## src/rtl/fft_pkg.sv

```systemverilog
// Shared constants, state encoding and peak record for the FFT peak picker.
package fft_pkg;

  localparam int unsigned DATA_W  = 16;
  localparam int unsigned N_BINS  = 1024;
  localparam int unsigned IDX_W   = 10;
  localparam int unsigned MAG_W   = DATA_W + 1;
  localparam int unsigned MIN_BIN = 1;
  localparam int unsigned MAX_BIN = 511;
  localparam int unsigned GUARD   = 2;

  typedef enum logic [1:0] {
    StIdle,
    StAccum,
    StFlush,
    StDone
  } state_e;

  typedef struct packed {
    logic [MAG_W-1:0] mag;
    logic [IDX_W-1:0] idx;
  } peak_t;

  function automatic logic [IDX_W-1:0] idx_dist(input logic [IDX_W-1:0] a,
                                                input logic [IDX_W-1:0] b);
    return (a > b) ? (a - b) : (b - a);
  endfunction

endpackage

```

## src/rtl/fft_peak_pick_mag_approx.sv

```systemverilog
// Two-stage registered magnitude estimate max(|re|,|im|) + min(|re|,|im|)/2,
// with index and tag carried alongside the data.
module mag_approx #(
  parameter int unsigned DataW = 16,
  parameter int unsigned IdxW  = 10,
  parameter int unsigned TagW  = 1
) (
  input  logic                    clk_i,
  input  logic                    rst_i,
  input  logic                    valid_i,
  input  logic signed [DataW-1:0] re_i,
  input  logic signed [DataW-1:0] im_i,
  input  logic [IdxW-1:0]         idx_i,
  input  logic [TagW-1:0]         tag_i,
  output logic                    valid_o,
  output logic [DataW:0]          mag_o,
  output logic [IdxW-1:0]         idx_o,
  output logic [TagW-1:0]         tag_o
);

  logic [DataW-1:0] a_d, b_d, a_q, b_q, hi, lo;
  logic [DataW:0]   mag_d;
  logic             v1_q;
  logic [IdxW-1:0]  idx1_q;
  logic [TagW-1:0]  tag1_q;

  // Two's-complement negate in DataW bits: the most negative input maps to
  // 2^(DataW-1) as an unsigned value without saturating.
  always_comb begin
    a_d = re_i[DataW-1] ? DataW'(~re_i + 1'b1) : DataW'($unsigned(re_i));
    b_d = im_i[DataW-1] ? DataW'(~im_i + 1'b1) : DataW'($unsigned(im_i));
  end

  always_comb begin
    hi    = (a_q >= b_q) ? a_q : b_q;
    lo    = (a_q >= b_q) ? b_q : a_q;
    mag_d = {1'b0, hi} + {2'b00, lo[DataW-1:1]};
  end

  always_ff @(posedge clk_i or posedge rst_i) begin
    if (rst_i) begin
      a_q     <= '0;
      b_q     <= '0;
      v1_q    <= 1'b0;
      idx1_q  <= '0;
      tag1_q  <= '0;
      valid_o <= 1'b0;
      mag_o   <= '0;
      idx_o   <= '0;
      tag_o   <= '0;
    end else begin
      a_q     <= a_d;
      b_q     <= b_d;
      v1_q    <= valid_i;
      idx1_q  <= idx_i;
      tag1_q  <= tag_i;
      valid_o <= v1_q;
      mag_o   <= mag_d;
      idx_o   <= idx1_q;
      tag_o   <= tag1_q;
    end
  end

endmodule

```

## src/rtl/fft_peak_pick.sv

```systemverilog
// Tracks the two strongest non-adjacent bins of each FFT frame inside a bin
// window and presents them once per frame.
module fft_peak_pick
  import fft_pkg::*;
#(
  parameter int unsigned MinBin = MIN_BIN,
  parameter int unsigned MaxBin = MAX_BIN,
  parameter int unsigned Guard  = GUARD
) (
  input  logic                     sys_clk,
  input  logic                     sys_rst,
  input  logic                     fft_sop,
  input  logic                     fft_eop,
  input  logic                     fft_valid,
  input  logic signed [DATA_W-1:0] fft_real,
  input  logic signed [DATA_W-1:0] fft_imag,
  output logic                     busy,
  output logic                     result_valid,
  output logic [IDX_W-1:0]         peak1_idx,
  output logic [MAG_W-1:0]         peak1_mag,
  output logic [IDX_W-1:0]         peak2_idx,
  output logic [MAG_W-1:0]         peak2_mag,
  output logic                     peak2_ok,
  output logic                     frame_err
);

  state_e           state_q, state_d;
  logic             in_frame_q, in_frame_d;
  logic [IDX_W-1:0] idx_q, idx_d, cur_idx;
  logic             frame_err_q, frame_err_d;
  logic [1:0]       flush_cnt_q, flush_cnt_d;
  logic             accept, at_last_bin, last;

  assign accept      = fft_valid & (fft_sop | in_frame_q);
  assign cur_idx     = fft_sop ? '0 : idx_q;
  assign at_last_bin = (cur_idx == IDX_W'(N_BINS - 1));
  assign last        = accept & (fft_eop | at_last_bin);

  // Input framing runs independently of the FSM so a sop can open a new
  // frame while the previous one is still draining.
  always_comb begin
    in_frame_d  = in_frame_q;
    idx_d       = idx_q;
    frame_err_d = frame_err_q;
    if (accept) begin
      idx_d      = cur_idx + 1'b1;
      in_frame_d = ~last;
      if (fft_sop) frame_err_d = 1'b0;
      if (fft_eop != at_last_bin) frame_err_d = 1'b1;
    end
  end

  always_ff @(posedge sys_clk or posedge sys_rst) begin
    if (sys_rst) begin
      state_q     <= StIdle;
      in_frame_q  <= 1'b0;
      idx_q       <= '0;
      frame_err_q <= 1'b0;
      flush_cnt_q <= '0;
    end else begin
      state_q     <= state_d;
      in_frame_q  <= in_frame_d;
      idx_q       <= idx_d;
      frame_err_q <= frame_err_d;
      flush_cnt_q <= flush_cnt_d;
    end
  end

  always_comb begin
    state_d     = state_q;
    flush_cnt_d = '0;
    unique case (state_q)
      StIdle:  if (accept) state_d = last ? StFlush : StAccum;
      StAccum: if (last) state_d = StFlush;
      StFlush: begin
        flush_cnt_d = flush_cnt_q + 2'd1;
        if (flush_cnt_q == 2'd2) state_d = StDone;
      end
      StDone:  state_d = in_frame_d ? StAccum : StIdle;
    endcase
  end

  always_comb begin
    busy = (state_q != StIdle);
  end

  // Pipeline tag: bit 1 = sop (clear trackers), bit 0 = last bin of frame.
  logic             v2;
  logic [MAG_W-1:0] mag2;
  logic [IDX_W-1:0] idx2;
  logic [1:0]       tag2;

  mag_approx #(
    .DataW (DATA_W),
    .IdxW  (IDX_W),
    .TagW  (2)
  ) u_mag (
    .clk_i   (sys_clk),
    .rst_i   (sys_rst),
    .valid_i (accept),
    .re_i    (fft_real),
    .im_i    (fft_imag),
    .idx_i   (cur_idx),
    .tag_i   ({fft_sop, last}),
    .valid_o (v2),
    .mag_o   (mag2),
    .idx_o   (idx2),
    .tag_o   (tag2)
  );

  peak_t p1_q, p2_q, p1_d, p2_d, base1, base2, snap1_q, snap2_q;
  logic  far, in_win;

  always_comb begin
    base1  = (v2 && tag2[1]) ? '0 : p1_q;
    base2  = (v2 && tag2[1]) ? '0 : p2_q;
    p1_d   = base1;
    p2_d   = base2;
    far    = idx_dist(idx2, base1.idx) > IDX_W'(Guard);
    in_win = (idx2 >= IDX_W'(MinBin)) && (idx2 <= IDX_W'(MaxBin));
    if (v2 && in_win) begin
      if (mag2 > base1.mag) begin
        p1_d = '{mag: mag2, idx: idx2};
        if (far) p2_d = base1;
      end else if ((mag2 > base2.mag) && far) begin
        p2_d = '{mag: mag2, idx: idx2};
      end
    end
  end

  // The snapshot freezes the finished frame so a following frame can
  // reuse the trackers before the result is presented.
  always_ff @(posedge sys_clk or posedge sys_rst) begin
    if (sys_rst) begin
      p1_q    <= '0;
      p2_q    <= '0;
      snap1_q <= '0;
      snap2_q <= '0;
    end else begin
      p1_q <= p1_d;
      p2_q <= p2_d;
      if (v2 && tag2[0]) begin
        snap1_q <= p1_d;
        snap2_q <= p2_d;
      end
    end
  end

  always_ff @(posedge sys_clk or posedge sys_rst) begin
    if (sys_rst) begin
      result_valid <= 1'b0;
      peak1_idx    <= '0;
      peak1_mag    <= '0;
      peak2_idx    <= '0;
      peak2_mag    <= '0;
      peak2_ok     <= 1'b0;
    end else begin
      result_valid <= (state_q == StDone);
      if (state_q == StDone) begin
        peak1_idx <= snap1_q.idx;
        peak1_mag <= snap1_q.mag;
        peak2_idx <= snap2_q.idx;
        peak2_mag <= snap2_q.mag;
        peak2_ok  <= (snap2_q.mag != '0) &&
                     (idx_dist(snap2_q.idx, snap1_q.idx) > IDX_W'(Guard));
      end
    end
  end

  assign frame_err = frame_err_q;

endmodule

```

## config.mk

```make
export PLATFORM = asap7
export DESIGN_NAME = fft_peak_pick
export DESIGN_NICKNAME = d
export VERILOG_FILES = /design/src/rtl/fft_pkg.sv /design/src/rtl/fft_peak_pick_mag_approx.sv /design/src/rtl/fft_peak_pick.sv
export SDC_FILE = /design/constraint.sdc
export NUM_CORES = 1
export LEC_CHECK = 0
export ABC_AREA = 1
export BUFFER_PORTS_ARGS = -buffer_cell BUFx2_ASAP7_75t_R
export CORE_UTILIZATION = 50
export CORNER = BC
export CTS_CLUSTER_DIAMETER = 20
export DETAILED_ROUTE_END_ITERATION = 12
export PLACE_DENSITY = 0.69
export REMOVE_ABC_BUFFERS = 1
export SKIP_LAST_GASP = 1
export SYNTH_ARGS = -nofsm -noshare
export SYNTH_HDL_FRONTEND = slang
export SYNTH_HIERARCHICAL = 1
export SYNTH_MINIMUM_KEEP_SIZE = 0
export SYNTH_SLANG_ARGS = --single-unit
```

## constraint.sdc

```tcl
# times in ps, capacitances in fF
create_clock -name sys_clk -period 1010 [get_ports sys_clk]
set_input_delay 202 -clock sys_clk [delete_from_list [all_inputs] [get_ports sys_clk]]
set_output_delay 202 -clock sys_clk [all_outputs]
set_load 1 [all_outputs]
```

# After elaboration in Yosys (flattened, before gate mapping)
# Index checks and enable logic that the tools add are counted.
dict set report word_totals {
  register_bits 255
  inputBits 37
  wordCells 99
}
dict set report classes {
  addsub 9
  order_cmp 9
  n_eq_ne 9
  mux 25
  bitwise 7
  n_reduce_logical 12
}
# cell n
set op_table {}
lappend op_table {{27-bit 2-to-1 mux} 8}
lappend op_table {{16-bit 2-to-1 mux} 4}
lappend op_table {{10-bit subtractor} 4}
lappend op_table {{17-bit greater-than comparator} 2}
lappend op_table {{16-bit by 1-bit adder with 16-bit output (second input constant)} 2}
lappend op_table {{16-bit inverter} 2}
lappend op_table {{10-bit 2-to-1 mux} 3}
lappend op_table {{10-bit greater-than comparator} 2}
lappend op_table {{10-bit by 2-bit greater-than comparator with 1-bit output (second input constant)} 2}
lappend op_table {{16-bit by 15-bit adder with 17-bit output} 1}
lappend op_table {{17-bit nonzero test} 1}
lappend op_table {{16-bit >= comparator} 1}
lappend op_table {{10-bit by 1-bit adder with 10-bit output (second input constant)} 1}
lappend op_table {{10-bit equality test (second input constant)} 1}
lappend op_table {{10-bit by 1-bit >= comparator with 1-bit output (second input constant)} 1}
lappend op_table {{10-bit by 9-bit less-or-equal comparator with 1-bit output (second input constant)} 1}
lappend op_table {{2-bit 2-to-1 mux} 5}
lappend op_table {{2-bit case mux with 4 select lines} 1}
lappend op_table {{2-bit equality test (second input constant)} 3}
lappend op_table {{1-bit logical AND} 6}
lappend op_table {{2-bit != test (second input constant)} 3}
lappend op_table {{1-bit 2-to-1 mux} 4}
lappend op_table {{2-bit nonzero test} 2}
lappend op_table {{3-bit AND reduction} 1}
lappend op_table {{8 further kinds} 10}

# Logic depth before layout (Yosys ltp)
# Gate-level depths: netlist (run 1).
dict set report logic_depth {
  depth_word 9
  mapped_depth 22
}

# By module
# Netlist (run 1), hierarchy kept.
# module instances cells_each area_each_um2
set modules_own_cells {}
lappend modules_own_cells {fft_peak_pick 1 1578 197.384}
lappend modules_own_cells {mag_approx 1 665 88.938}

# Least setup slack after synthesis (run 1)
# Ideal clock, no wire load.
dict set report synth_timing {
  path_kind {input to register}
  startpoint {input fft_sop}
  endpoint {register state_q[0]}
  setup_time_ps 5.7
  arrival_time_ps 410.7
  required_time_ps 1004.3
  slack_ps 593.6
  path_stages 11
  path_cell_list {BUFx2 > OR5x1 > NOR2x1 > AND3x1 > AND3x1 > AND2x2 > OA21x2 > BUFx2 > INVx1 > AO21x1 > AO32x1}
}
dict set report synth_between {
  elab_chain_cells 8
}
# element line
set synth_lines {}
lappend synth_lines {{start: declaration} fft_peak_pick.sv:12} ;# input logic fft_sop,
lappend synth_lines {{10-bit 2-to-1 mux} fft_peak_pick.sv:35} ;# assign cur_idx = fft_sop ? '0 : idx_q;
lappend synth_lines {{10-bit equality test} fft_peak_pick.sv:36} ;# assign at_last_bin = (cur_idx == IDX_W'(N_BINS - 1));
lappend synth_lines {{1-bit OR} fft_peak_pick.sv:37} ;# assign last = accept & (fft_eop | at_last_bin);
lappend synth_lines {{1-bit AND *} fft_peak_pick.sv:37}
lappend synth_lines {{named net last} fft_peak_pick.sv:32} ;# logic accept, at_last_bin, last;
lappend synth_lines {{1-bit inverter} fft_peak_pick.sv:47} ;# in_frame_d = ~last;
lappend synth_lines {{1-bit 2-to-1 mux} fft_peak_pick.sv:45} ;# if (accept) begin
lappend synth_lines {{1-bit 2-to-1 mux} fft_peak_pick.sv:79} ;# StDone: state_d = in_frame_d ? StAccum : StIdle;
lappend synth_lines {{2-bit case mux with 4 select lines} fft_peak_pick.sv:72} ;# unique case (state_q)
lappend synth_lines {{end signal: assignment} fft_peak_pick.sv:55} ;# state_q <= StIdle;
lappend synth_lines {{end signal: assignment} fft_peak_pick.sv:61} ;# state_q <= state_d;
lappend synth_lines {{end: declaration} fft_peak_pick.sv:27} ;# state_e state_q, state_d;
# The timed path passes the listed nets; every way through them passes the cells marked *. The select of a mux whose other input is x is not followed.
# A chain may end at the register's enable or synchronous reset.

# Worst setup path in the final report (run 1)
dict set report layout_timing {
  startpoint {register u_mag.valid_o}
  endpoint {register snap2_q[0] in the netlist's numbering}
}
dict set report layout_between {
  elab_chain_cells 9
}
# element line
set layout_lines {}
lappend layout_lines {{start: declaration} fft_peak_pick_mag_approx.sv:15} ;# output logic valid_o,
lappend layout_lines {{start signal: assignment} fft_peak_pick_mag_approx.sv:57} ;# valid_o <= v1_q;
lappend layout_lines {{1-bit logical AND} {fft_peak_pick.sv:115, fft_peak_pick.sv:116}}
lappend layout_lines {{27-bit 2-to-1 mux} fft_peak_pick.sv:115} ;# base1 = (v2 && tag2[1]) ? '0 : p1_q;
lappend layout_lines {{10-bit subtractor / 10-bit greater-than comparator (equally long branches)} fft_pkg.sv:26} ;# return (a > b) ? (a - b) : (b - a);
lappend layout_lines {{10-bit 2-to-1 mux} fft_pkg.sv:26}
lappend layout_lines {{10-bit by 2-bit greater-than comparator with 1-bit output} fft_peak_pick.sv:119} ;# far = idx_dist(idx2, base1.idx) > IDX_W'(Guard);
lappend layout_lines {{1-bit logical AND} fft_peak_pick.sv:125} ;# end else if ((mag2 > base2.mag) && far) begin
lappend layout_lines {{27-bit 2-to-1 mux} fft_peak_pick.sv:125}
lappend layout_lines {{27-bit 2-to-1 mux} fft_peak_pick.sv:122} ;# if (mag2 > base1.mag) begin
lappend layout_lines {{27-bit 2-to-1 mux} fft_peak_pick.sv:121} ;# if (v2 && in_win) begin
lappend layout_lines {{end signal: assignment} fft_peak_pick.sv:144} ;# snap2_q <= p2_d;
lappend layout_lines {{end: declaration} fft_peak_pick.sv:111} ;# peak_t p1_q, p2_q, p1_d, p2_d, base1, base2, snap1_q, snap2_q;
# Parallel ways exist; a longest one is shown, timed or not.

==> results of run 1 <==
-- metal layers --
metal | routed length [um] | part of all wire, % | GRT usage, % | up-vias
M4 | 408 | 7.6 | 1.74 | 73
M6 | 0 | 0 | 0 | 0
M3 | 2820 | 53 | 21.2 | 782
M2 | 2020 | 38 | 22.6 | 10300
M1 | - | - | - | 7269
M5 | 84 | 1.6 | 1.08 | 0
M7 | 0 | 0 | 0 | -
-- layout make-up --
type	count	area share, %
tie cells	255	3.62
clock buffers	23	1.93
multi-input cells	1484	52.7
repair buffers	103	2.59
flip-flops and latches	255	31.4
inverters	407	5.85
clock inverters	5	0.336
well taps	176	1.66
-- where the power goes --
group | switching, mW | internal (mW) | total [mW]
Clock | 0.145 | 0.169 | 0.314
Combinational | 1.05 | 0.697 | 1.75
Sequential | 0.0886 | 0.512 | 0.601
Total | 1.28 | 1.38 | 2.66
-- cell usage in the layout (no fill, tap or decap), types with 7 or more instances in the layout --
| cell type | n |
|---|---|
| NOR2x2 | 13 |
| XNOR2x2 | 20 |
| NAND3x1 | 52 |
| INVx2 | 14 |
| NAND2x1 | 206 |
| DFFASRHQNx1 | 255 |
| TIEHIx1 | 255 |
| AND3x1 | 31 |
| NAND2x2 | 26 |
| OAI21x1 | 178 |
| AO22x1 | 7 |
| AOI21x1 | 206 |
| OA21x2 | 22 |
| BUFx2 | 97 |
| NOR3x1 | 29 |
| INVx1 | 392 |
| XOR2x2 | 102 |
| MAJx2 | 10 |
| NOR2x1 | 333 |
| AND2x2 | 65 |
| BUFx16f | 15 |
| AO21x1 | 133 |
-- through the flow --
stage	util, %	area [um^2]	std cells	setup WS [ps]	hold WS, ps
floorplan	-	288	2401	449	30.8
global placement	53.1	301	2679	466	31.3
detailed placement	53.1	301	2679	454	31.4
CTS	54.3	308	2707	450	31.0
global route	54.4	308	2708	406	27.6
finish	54.4	308	2708	422	29.8
-- how the worst min path moves through the flow --
stage / to / slack, ps / depth (start not counted)
after floorplan: u_mag/idx_o[0] / 31 / 1
after global placement: u_mag/tag_o[0] / 31 / 1
after detailed placement: u_mag/idx_o[5] / 31 / 1
after CTS: u_mag/idx_o[5] / 31 / 1
after global routing: u_mag/idx_o[5] / 28 / 1
final: u_mag/idx_o[5] / 30 / 1
-- state kept, by name, summed over array words and instances (netlist names), 17 cells and up --
signal / count
p1_q: 27
u_mag/mag_o: 17
snap2_q: 27
snap1_q: 27
p2_q: 27
peak2_mag: 17
peak1_mag: 17
-- logic make-up after synthesis --
logic type      Yosys count
flops                   255
xor+xnor                128
other cells               2
fa+ha+maj                13
compound gates          563
simple gates            780
buf+inv                 502
==> results.json, run 1 <==
{
  "cp_num_buf_inv": 2,
  "grt_overflow": 0,
  "die_area_um2": 672,
  "worst_setup_path_start_kind": "flip-flop",
  "viasPerCell": 6.81,
  "yosys.area.top_type": "DFFASRHQNx1",
  "crit_start": "u_mag/valid_o",
  "ff_latch_area_um2": 96.7,
  "ys_top_cells_by_count": "394 x INVx1, 334 x NOR2x1, 255 x DFFASRHQNx1",
  "fp.coreArea_um2": 567,
  "postCtsSetupBuffers": 0,
  "synth_simple_gate_area_share_pct": 27.1,
  "ctsRootBufferMaster": "BUFx8",
  "placementRows": 88,
  "drcViolationCount": 0,
  "r2r_slack_ps": 422,
  "port_buffers": 94,
  "numCtsBuffers": 16,
  "crit_family": "simple AND/OR/NAND/NOR gates",
  "worstHoldStart": "u_mag/idx1_q[5]",
  "fin_nets": 2562,
  "tns_ps": 0,
  "reg2reg_to": "snap2_q[0]",
  "yosys_warnings": 33,
  "synth_seq_cells": 255,
  "status": "finished with violations",
  "dp_hpwl_um": 4170,
  "drive_gt1_share_pct": 16.5,
  "first_global_vias": 17100,
  "p_per_area_nw_per_um2": 8640,
  "htree_levels": 1,
  "clk_pin_slew_ps": 15,
  "fin_crit_sh_pct": 58.2,
  "dieWidth_um": 25.9,
  "grt_max_degree": 116,
  "drt_pass1_iterations": 3,
  "ir_drop_mv": 3.30,
  "syn_area_um2": 286,
  "rsz0062_at_grt": "false",
  "die_h_um": 25.9,
  "grtUsageTotal_pct": 9.66,
  "cp-endpoint": "snap2_q[0]",
  "path_common_cell": "NOR2x1",
  "post_cts_resized": 0,
  "setup_violations": 0,
  "cap_violations": 0,
  "avgRoutedWirePerCell_um": 1.97,
  "p_leak_nw": 159,
  "arrival_ps": 635,
  "synthCells": 2243,
  "drtIter0Drc": 344,
  "async_flop_share_pct": 100,
  "violations": "slew limit",
  "synthXorXnorAreaFrac_pct": 7.20,
  "synthTopCellsByArea": "DFFASRHQNx1 34%, NOR2x1 10%, AOI21x1 8.4%",
  "critical-path-slowest-cell": "NAND2x2",
  "cpPeakStageDelay_ps": 98,
  "hold_path_class": "reg -> reg",
  "ys_seq_area_share_pct": 33.8,
  "cts_hold_buf": 0,
  "vias": 18500,
  "synth-adder-area-share_pct": 0.672,
  "fmax_mhz": 1700,
  "slew_headroom_pct": -3.53,
  "worstSetupPathType": "reg -> reg",
  "finalPower_mw": 2.66,
  "synth_comb_area_leader": "simple AND/OR/NAND/NOR gates",
  "critPathCaptureType": "flip-flop",
  "area_delta_synth_final_pct": 7.66,
  "finalHoldViolations": 0,
  "synth_cell_types": 45,
  "start_util_pct": 50.5,
  "final.fill_count": 2991,
  "synth.most_common_cell": "INVx1",
  "ys.flop_type": "DFFASRHQNx1",
  "multi_input_comb_area_um2": 162,
  "postRouteAntennaNets": 0,
  "r2r_start": "u_mag/valid_o",
  "tritoncts": "done",
  "required_ps": 1058,
  "yosys.area.top_type_share_pct": 33.8,
  "fin_worst_skew_ps": 8.13,
  "io_pins": 95,
  "numClockSinks": 255,
  "synth_compound_area_share_pct": 21.7,
  "min_period_ps": 588,
  "clk_latency_ps": 68,
  "maxSlewViolCount": 38,
  "avgSynthCellArea_um2": 0.128,
  "ff2ff_path_depth": 16,
  "grt_first_pass_wirelength_um": 8610,
  "path_depth": 16,
  "max_slew.worst_pin.slew_ps": 331,
  "wirelength_um": 5330,
  "antenna_cells": 0,
  "worstPathCellList": "INVx1, AND2x4, NOR2x1, XOR2x2, NOR2x1, NAND2x1, NOR2x1, INVx1, OAI21x1, NOR3x1, NAND3x2, NAND2x2, NOR3x1, OAI21x1, AOI21x1, AOI21x1",
  "gp_congestion": 0.594,
  "cts_max_path_buffers": 3,
  "critical_path_peak_fanout": 52
}
Power figures use the tool's default switching activity.
==> inputs of run 2 (changes only) <==
PLACE_DENSITY = 0.72   (was 0.69)
clock period = 490 ps   (was 1010 ps; I/O delays follow)
==> run 2 against run 1 <==
Compared with the run above: the flow now finishes without violations; critical path depth rose by 2; via count fell by 0.62%; wire length fell by 0.24%; global-route usage barely moved; register-to-register slack got worse by 400 ps; hold slack got worse by 1.5 ps; largest cell class unchanged; highest routed layer unchanged.
==> results.json, run 2 (synthesis results as in run 1) <==
{
  "status": "completed",
  "area_delta_synth_final_pct": 8.30,
  "die_area_um2": 672,
  "slew_headroom_pct": 13.2,
  "min_path_cells": 1,
  "worstSetupPathType": "reg -> reg",
  "grt_overflow": 0,
  "arrival_ps": 514,
  "postCtsSetupBuffers": 0,
  "drt_pass1_iterations": 4,
  "p_per_area_nw_per_um2": 17500,
  "fp.coreArea_um2": 567,
  "fin_cells": 2725,
  "avgRoutedWirePerCell_um": 1.95,
  "route.m4.wl_um": 436,
  "fin_util_pct": 54.7,
  "finalHoldWorstSlack_ps": 28.3,
  "layout.cells.most_common_list": "392 x INVx1, 333 x NOR2x1, 255 x DFFASRHQNx1, 255 x TIEHIx1",
  "critical_path_peak_fanout": 40,
  "cap_violations": 0,
  "port_buffers": 94,
  "min_period_ps": 463,
  "maxSlewViolCount": 0,
  "rsz0062_at_grt": "false",
  "tns_ps": 0,
  "mostFrequentLayoutCell": "INVx1",
  "wirelength_um": 5320,
  "die_h_um": 25.9,
  "clk_latency_ps": 67,
  "worstPathCellList": "INVx1, AOI21x1, NAND2x1, INVx2, FAx1, OAI21x1, OAI21x1, AOI21x1, OAI21x1, XOR2x2, INVx1, NOR3x2, NOR2x2, BUFx6f, NAND2x1, AOI21x1, AOI21x1, AOI21x1",
  "fin_crit_sh_pct": 94.4,
  "max_slew.worst_pin.slew_ps": 278,
  "dp.cells": 2697,
  "critical-path-slowest-cell": "DFFASRHQNx1",
  "numCtsBuffers": 16,
  "start_util_pct": 50.5,
  "final.fill_count": 2910,
  "antenna_cells": 0,
  "critPathCaptureType": "flip-flop",
  "placementRows": 88,
  "grt_max_degree": 86,
  "htree_levels": 1,
  "drive_gt1_share_pct": 17.0,
  "place_area_um2": 303,
  "clk_pin_slew_ps": 14,
  "finalHoldViolations": 0,
  "dieWidth_um": 25.9,
  "drtIter0Drc": 382,
  "postRouteAntennaNets": 0,
  "vias": 18300,
  "p_leak_nw": 161,
  "layout_setup_ws_ps": 27.2,
  "post_cts_resized": 0,
  "drcViolationCount": 0,
  "ir_drop_mv": 7.60,
  "m3_length_um": 2840,
  "required_ps": 541,
  "cts_hold_buf": 0,
  "first_global_vias": 17300,
  "setup_violations": 0,
  "dp_hpwl_um": 4260,
  "fin_worst_skew_ps": 6.64,
  "io_pins": 95,
  "tritoncts": "done",
  "worst_setup_path_start_kind": "flip-flop",
  "gp_congestion": 0.574,
  "hold_path_class": "reg -> reg",
  "ff2ff_path_depth": 18,
  "cts_max_path_buffers": 3,
  "dp_slack_ps": 45.1,
  "numClockSinks": 255,
  "grtUsageTotal_pct": 9.65,
  "path_common_cell": "AOI21x1",
  "fin_nets": 2579,
  "wl_m2_um": 1950,
  "cpPeakStageDelay_ps": 40,
  "grt_first_pass_wirelength_um": 8610,
  "finalPower_mw": 5.44,
  "ctsRootBufferMaster": "BUFx8",
  "final_cell_area_um2": 310,
  "viasPerCell": 6.73,
  "fmax_mhz": 2160
}
-- run 2: cell types whose count changed in the layout (fill, tap and decap cells not counted), sizes merged --
cell     before  now
BUF         126  139
CKINVDC       2    4
INV         410  412
-- run 2: where the power goes --
group | total, mW | switching (mW) | leakage [nW] | internal [mW]
sequential | 1.24 | 0.185 | 28.5 | 1.05
clock | 0.637 | 0.305 | 6.34 | 0.332
combinational | 3.57 | 2.16 | 126 | 1.40
total | 5.44 | 2.65 | 161 | 2.79
-- run 2: critical path, delay by kind of cell, from the launching register on --
| kind | cells | cell delay [ps] |
|---|---|---|
| simple gates | 4 | 91 |
| buf+inv | 4 | 87 |
| xor+xnor | 1 | 29 |
| compound gates | 8 | 135 |
| fa+ha+maj | 1 | 32 |
| flops | 1 | 40 |
-- run 2: layout make-up --
class                           count  area (um^2)  area share [%]
Timing Repair Buffer              120         9.59            3.09
Clock inverter                      9         1.71           0.550
Tap cell                          176         5.13            1.66
Sequential cell                   255         96.7            31.2
Tie cell                          255         11.2            3.60
Inverter                          407         18.0            5.82
Clock buffer                       19         5.48            1.77
Multi-Input combinational cell   1484          162            52.3
-- run 2: layer usage --
layer	GRT usage, %	vias up	share of wire [%]
M5	1.14	0	1.7
M4	2.02	64	8.2
M3	21.5	760	53
M2	21.9	10200	37
M7	0	-	0
M1	-	7301	-
M6	0	0	0
-- run 2: final timing paths --
check                                  to            start  slack, ps
max reg2reg                   snap2_q[18]    u_mag/valid_o         27
min in group asynchronous   peak1_mag[16]          sys_rst         45
max in group asynchronous    peak2_idx[0]          sys_rst        317
min                        u_mag/tag_o[0]  u_mag/tag1_q[0]         28
max                           snap2_q[18]    u_mag/valid_o         27
min reg2reg                u_mag/tag_o[0]  u_mag/tag1_q[0]         28
==> inputs of run 3 (changes only) <==
CORE_ASPECT_RATIO = 2   (was default)
==> run 3 against run 2 <==
Compared with the run above: count of clock-buffer cells in the layout is 1 lower; cell count grew 2.7%; wire length up 0.98%; sequential cell count unchanged; sequential share of layout area down 0.15 points; maximum frequency down 1.4%.
==> results.json, run 3 (synthesis results as in run 1) <==
{
  "status": "completed",
  "worstPathCellList": "INVx1, AND2x4, BUFx6f, NOR2x1, XNOR2x2, AND3x1, AND5x1, NAND3x1, NAND2x2, BUFx6f, INVx1, AOI21x1, AOI21x1, AOI21x1",
  "post_cts_resized": 0,
  "arrival_ps": 516,
  "io_pins": 95,
  "finalHoldWorstSlack_ps": 26.9,
  "hold_path_class": "reg -> reg",
  "fp.coreArea_um2": 569,
  "grt_max_degree": 76,
  "final.fill_count": 3025,
  "fin_crit_sh_pct": 95.7,
  "fin_cells": 2798,
  "postRouteAntennaNets": 0,
  "tritoncts": "done",
  "critical-path-slowest-cell": "INVx1",
  "worst_setup_path_start_kind": "flip-flop",
  "wl_m2_um": 1990,
  "area_delta_synth_final_pct": 8.82,
  "cpPeakStageDelay_ps": 53,
  "critical_path_peak_fanout": 43,
  "grt_first_pass_wirelength_um": 8610,
  "cap_violations": 0,
  "layout.cells.most_common_list": "392 x INVx1, 333 x NOR2x1, 255 x DFFASRHQNx1, 255 x TIEHIx1",
  "m3_length_um": 2940,
  "gp_congestion": 0.588,
  "power.internal_mw": 2.74,
  "ir_drop_mv": 7.44,
  "numCtsBuffers": 14,
  "first_global_vias": 17100,
  "finalHoldViolations": 0,
  "route.m4.wl_um": 314,
  "placementRows": 125,
  "numClockSinks": 255,
  "fmax_mhz": 2130,
  "grtUsageTotal_pct": 9.68,
  "p_seq_share_pct": 23.2,
  "mostFrequentLayoutCell": "INVx1",
  "slew_headroom_pct": 33.2,
  "grt_overflow": 0,
  "finalPower_mw": 5.37,
  "viasPerCell": 6.61,
  "fin_worst_skew_ps": 6.78,
  "worstSetupPathType": "reg -> reg",
  "start_util_pct": 50.4,
  "setup_violations": 0,
  "fin_nets": 2582,
  "ctsRootBufferMaster": "BUFx8",
  "dp.cells": 2774,
  "min_period_ps": 469,
  "die_h_um": 35.8,
  "cts_max_path_buffers": 3,
  "port_buffers": 94,
  "sw_frac_of_total_pct": 48.9,
  "min_path_cells": 1,
  "postCtsSetupBuffers": 0,
  "required_ps": 537,
  "max_slew.worst_pin.slew_ps": 214,
  "path_common_cell": "AOI21x1",
  "p_sw_mw": 2.63,
  "htree_levels": 1,
  "drtIter0Drc": 280,
  "critPathCaptureType": "flip-flop",
  "rsz0062_at_grt": "false",
  "ff2ff_path_depth": 14,
  "antenna_cells": 0,
  "die_area_um2": 678,
  "p_leak_nw": 161,
  "drcViolationCount": 0,
  "clk_pin_slew_ps": 15,
  "avgRoutedWirePerCell_um": 1.92,
  "clk_latency_ps": 66,
  "p_per_area_nw_per_um2": 17200,
  "comb_power_share_pct": 66.5,
  "drive_gt1_share_pct": 17.0,
  "dp_hpwl_um": 4230,
  "maxSlewViolCount": 0,
  "vias": 18500,
  "dieWidth_um": 18.9,
  "clockPowerShare_pct": 10.3,
  "wirelength_um": 5370,
  "drt_pass1_iterations": 4,
  "cts_hold_buf": 0
}
-- run 3: changes by cell type in the layout (fill, tap and decap cells not counted), moves of 2 or more --
| cell | delta |
|---|---|
| BUFx8 | +2 |
| BUFx6f | +4 |
| CKINVDCx8 | -4 |
| BUFx12 | -2 |
-- run 3: worst max-delay path: cells and delay by family, from the launching register on --
kind	cells	cell delay (ps)
buf+inv	4	166
simple gates	6	141
flops	1	39
compound gates	3	39
xor+xnor	1	25
-- run 3: area by class of cell --
type                       instances  area (um^2)  area share, %
multi-input combinational       1484          162           52.1
sequential                       255         96.7           31.0
inverter                         407         18.0           5.79
tie                              255         11.2           3.58
timing repair buffer             125         10.7           3.44
tap                              250         7.29           2.34
clock buffer                      18         4.80           1.54
clock inverter                     4        0.612          0.197
-- run 3: routing by layer --
layer	global-route usage (%)	vias up	share of wire, %
M7	0	-	0
M6	0	0	0
M5	1.74	0	2.4
M4	1.08	70	5.8
M3	22.2	708	55
M2	21.6	10400	37
M1	-	7303	-
-- run 3: worst paths after layout --
check                                startpoint             end  slack [ps]
worst max register to register   u_mag/tag_o[1]      snap2_q[5]          21
max in group asynchronous               sys_rst         p2_q[6]         339
worst max-delay path             u_mag/tag_o[1]      snap2_q[5]          21
worst min register to register  u_mag/tag1_q[1]  u_mag/tag_o[1]          27
min in group asynchronous               sys_rst     snap1_q[21]          57
worst min-delay path            u_mag/tag1_q[1]  u_mag/tag_o[1]          27
-- run 3: power by group through the flow --
| stage | sequential [mW] | combinational (mW) | clock, mW |
|---|---|---|---|
| 3_3_place_gp | 1.27 | 3.53 | 0 |
| 3_5_place_dp | 1.27 | 3.55 | 0 |
| 6_report | 1.25 | 3.57 | 0.556 |
| 5_1_grt | 1.26 | 3.73 | 0.584 |
| 4_1_cts | 1.25 | 3.56 | 0.563 |
| 2_1_floorplan | 1.23 | 3.21 | 0 |
-- run 3: metrics by stage --
stage | area [um^2] | setup TNS, ps | setup WS [ps] | util [%]
after detailed placement | 306 | 0 | 45.8 | 53.7
after global routing | 312 | 0 | 21.7 | 54.8
final | 312 | 0 | 20.9 | 54.8
after floorplan | 288 | -3770 | -70.5 | -
after CTS | 311 | 0 | 43.5 | 54.7
after global placement | 306 | 0 | 51.7 | 53.7
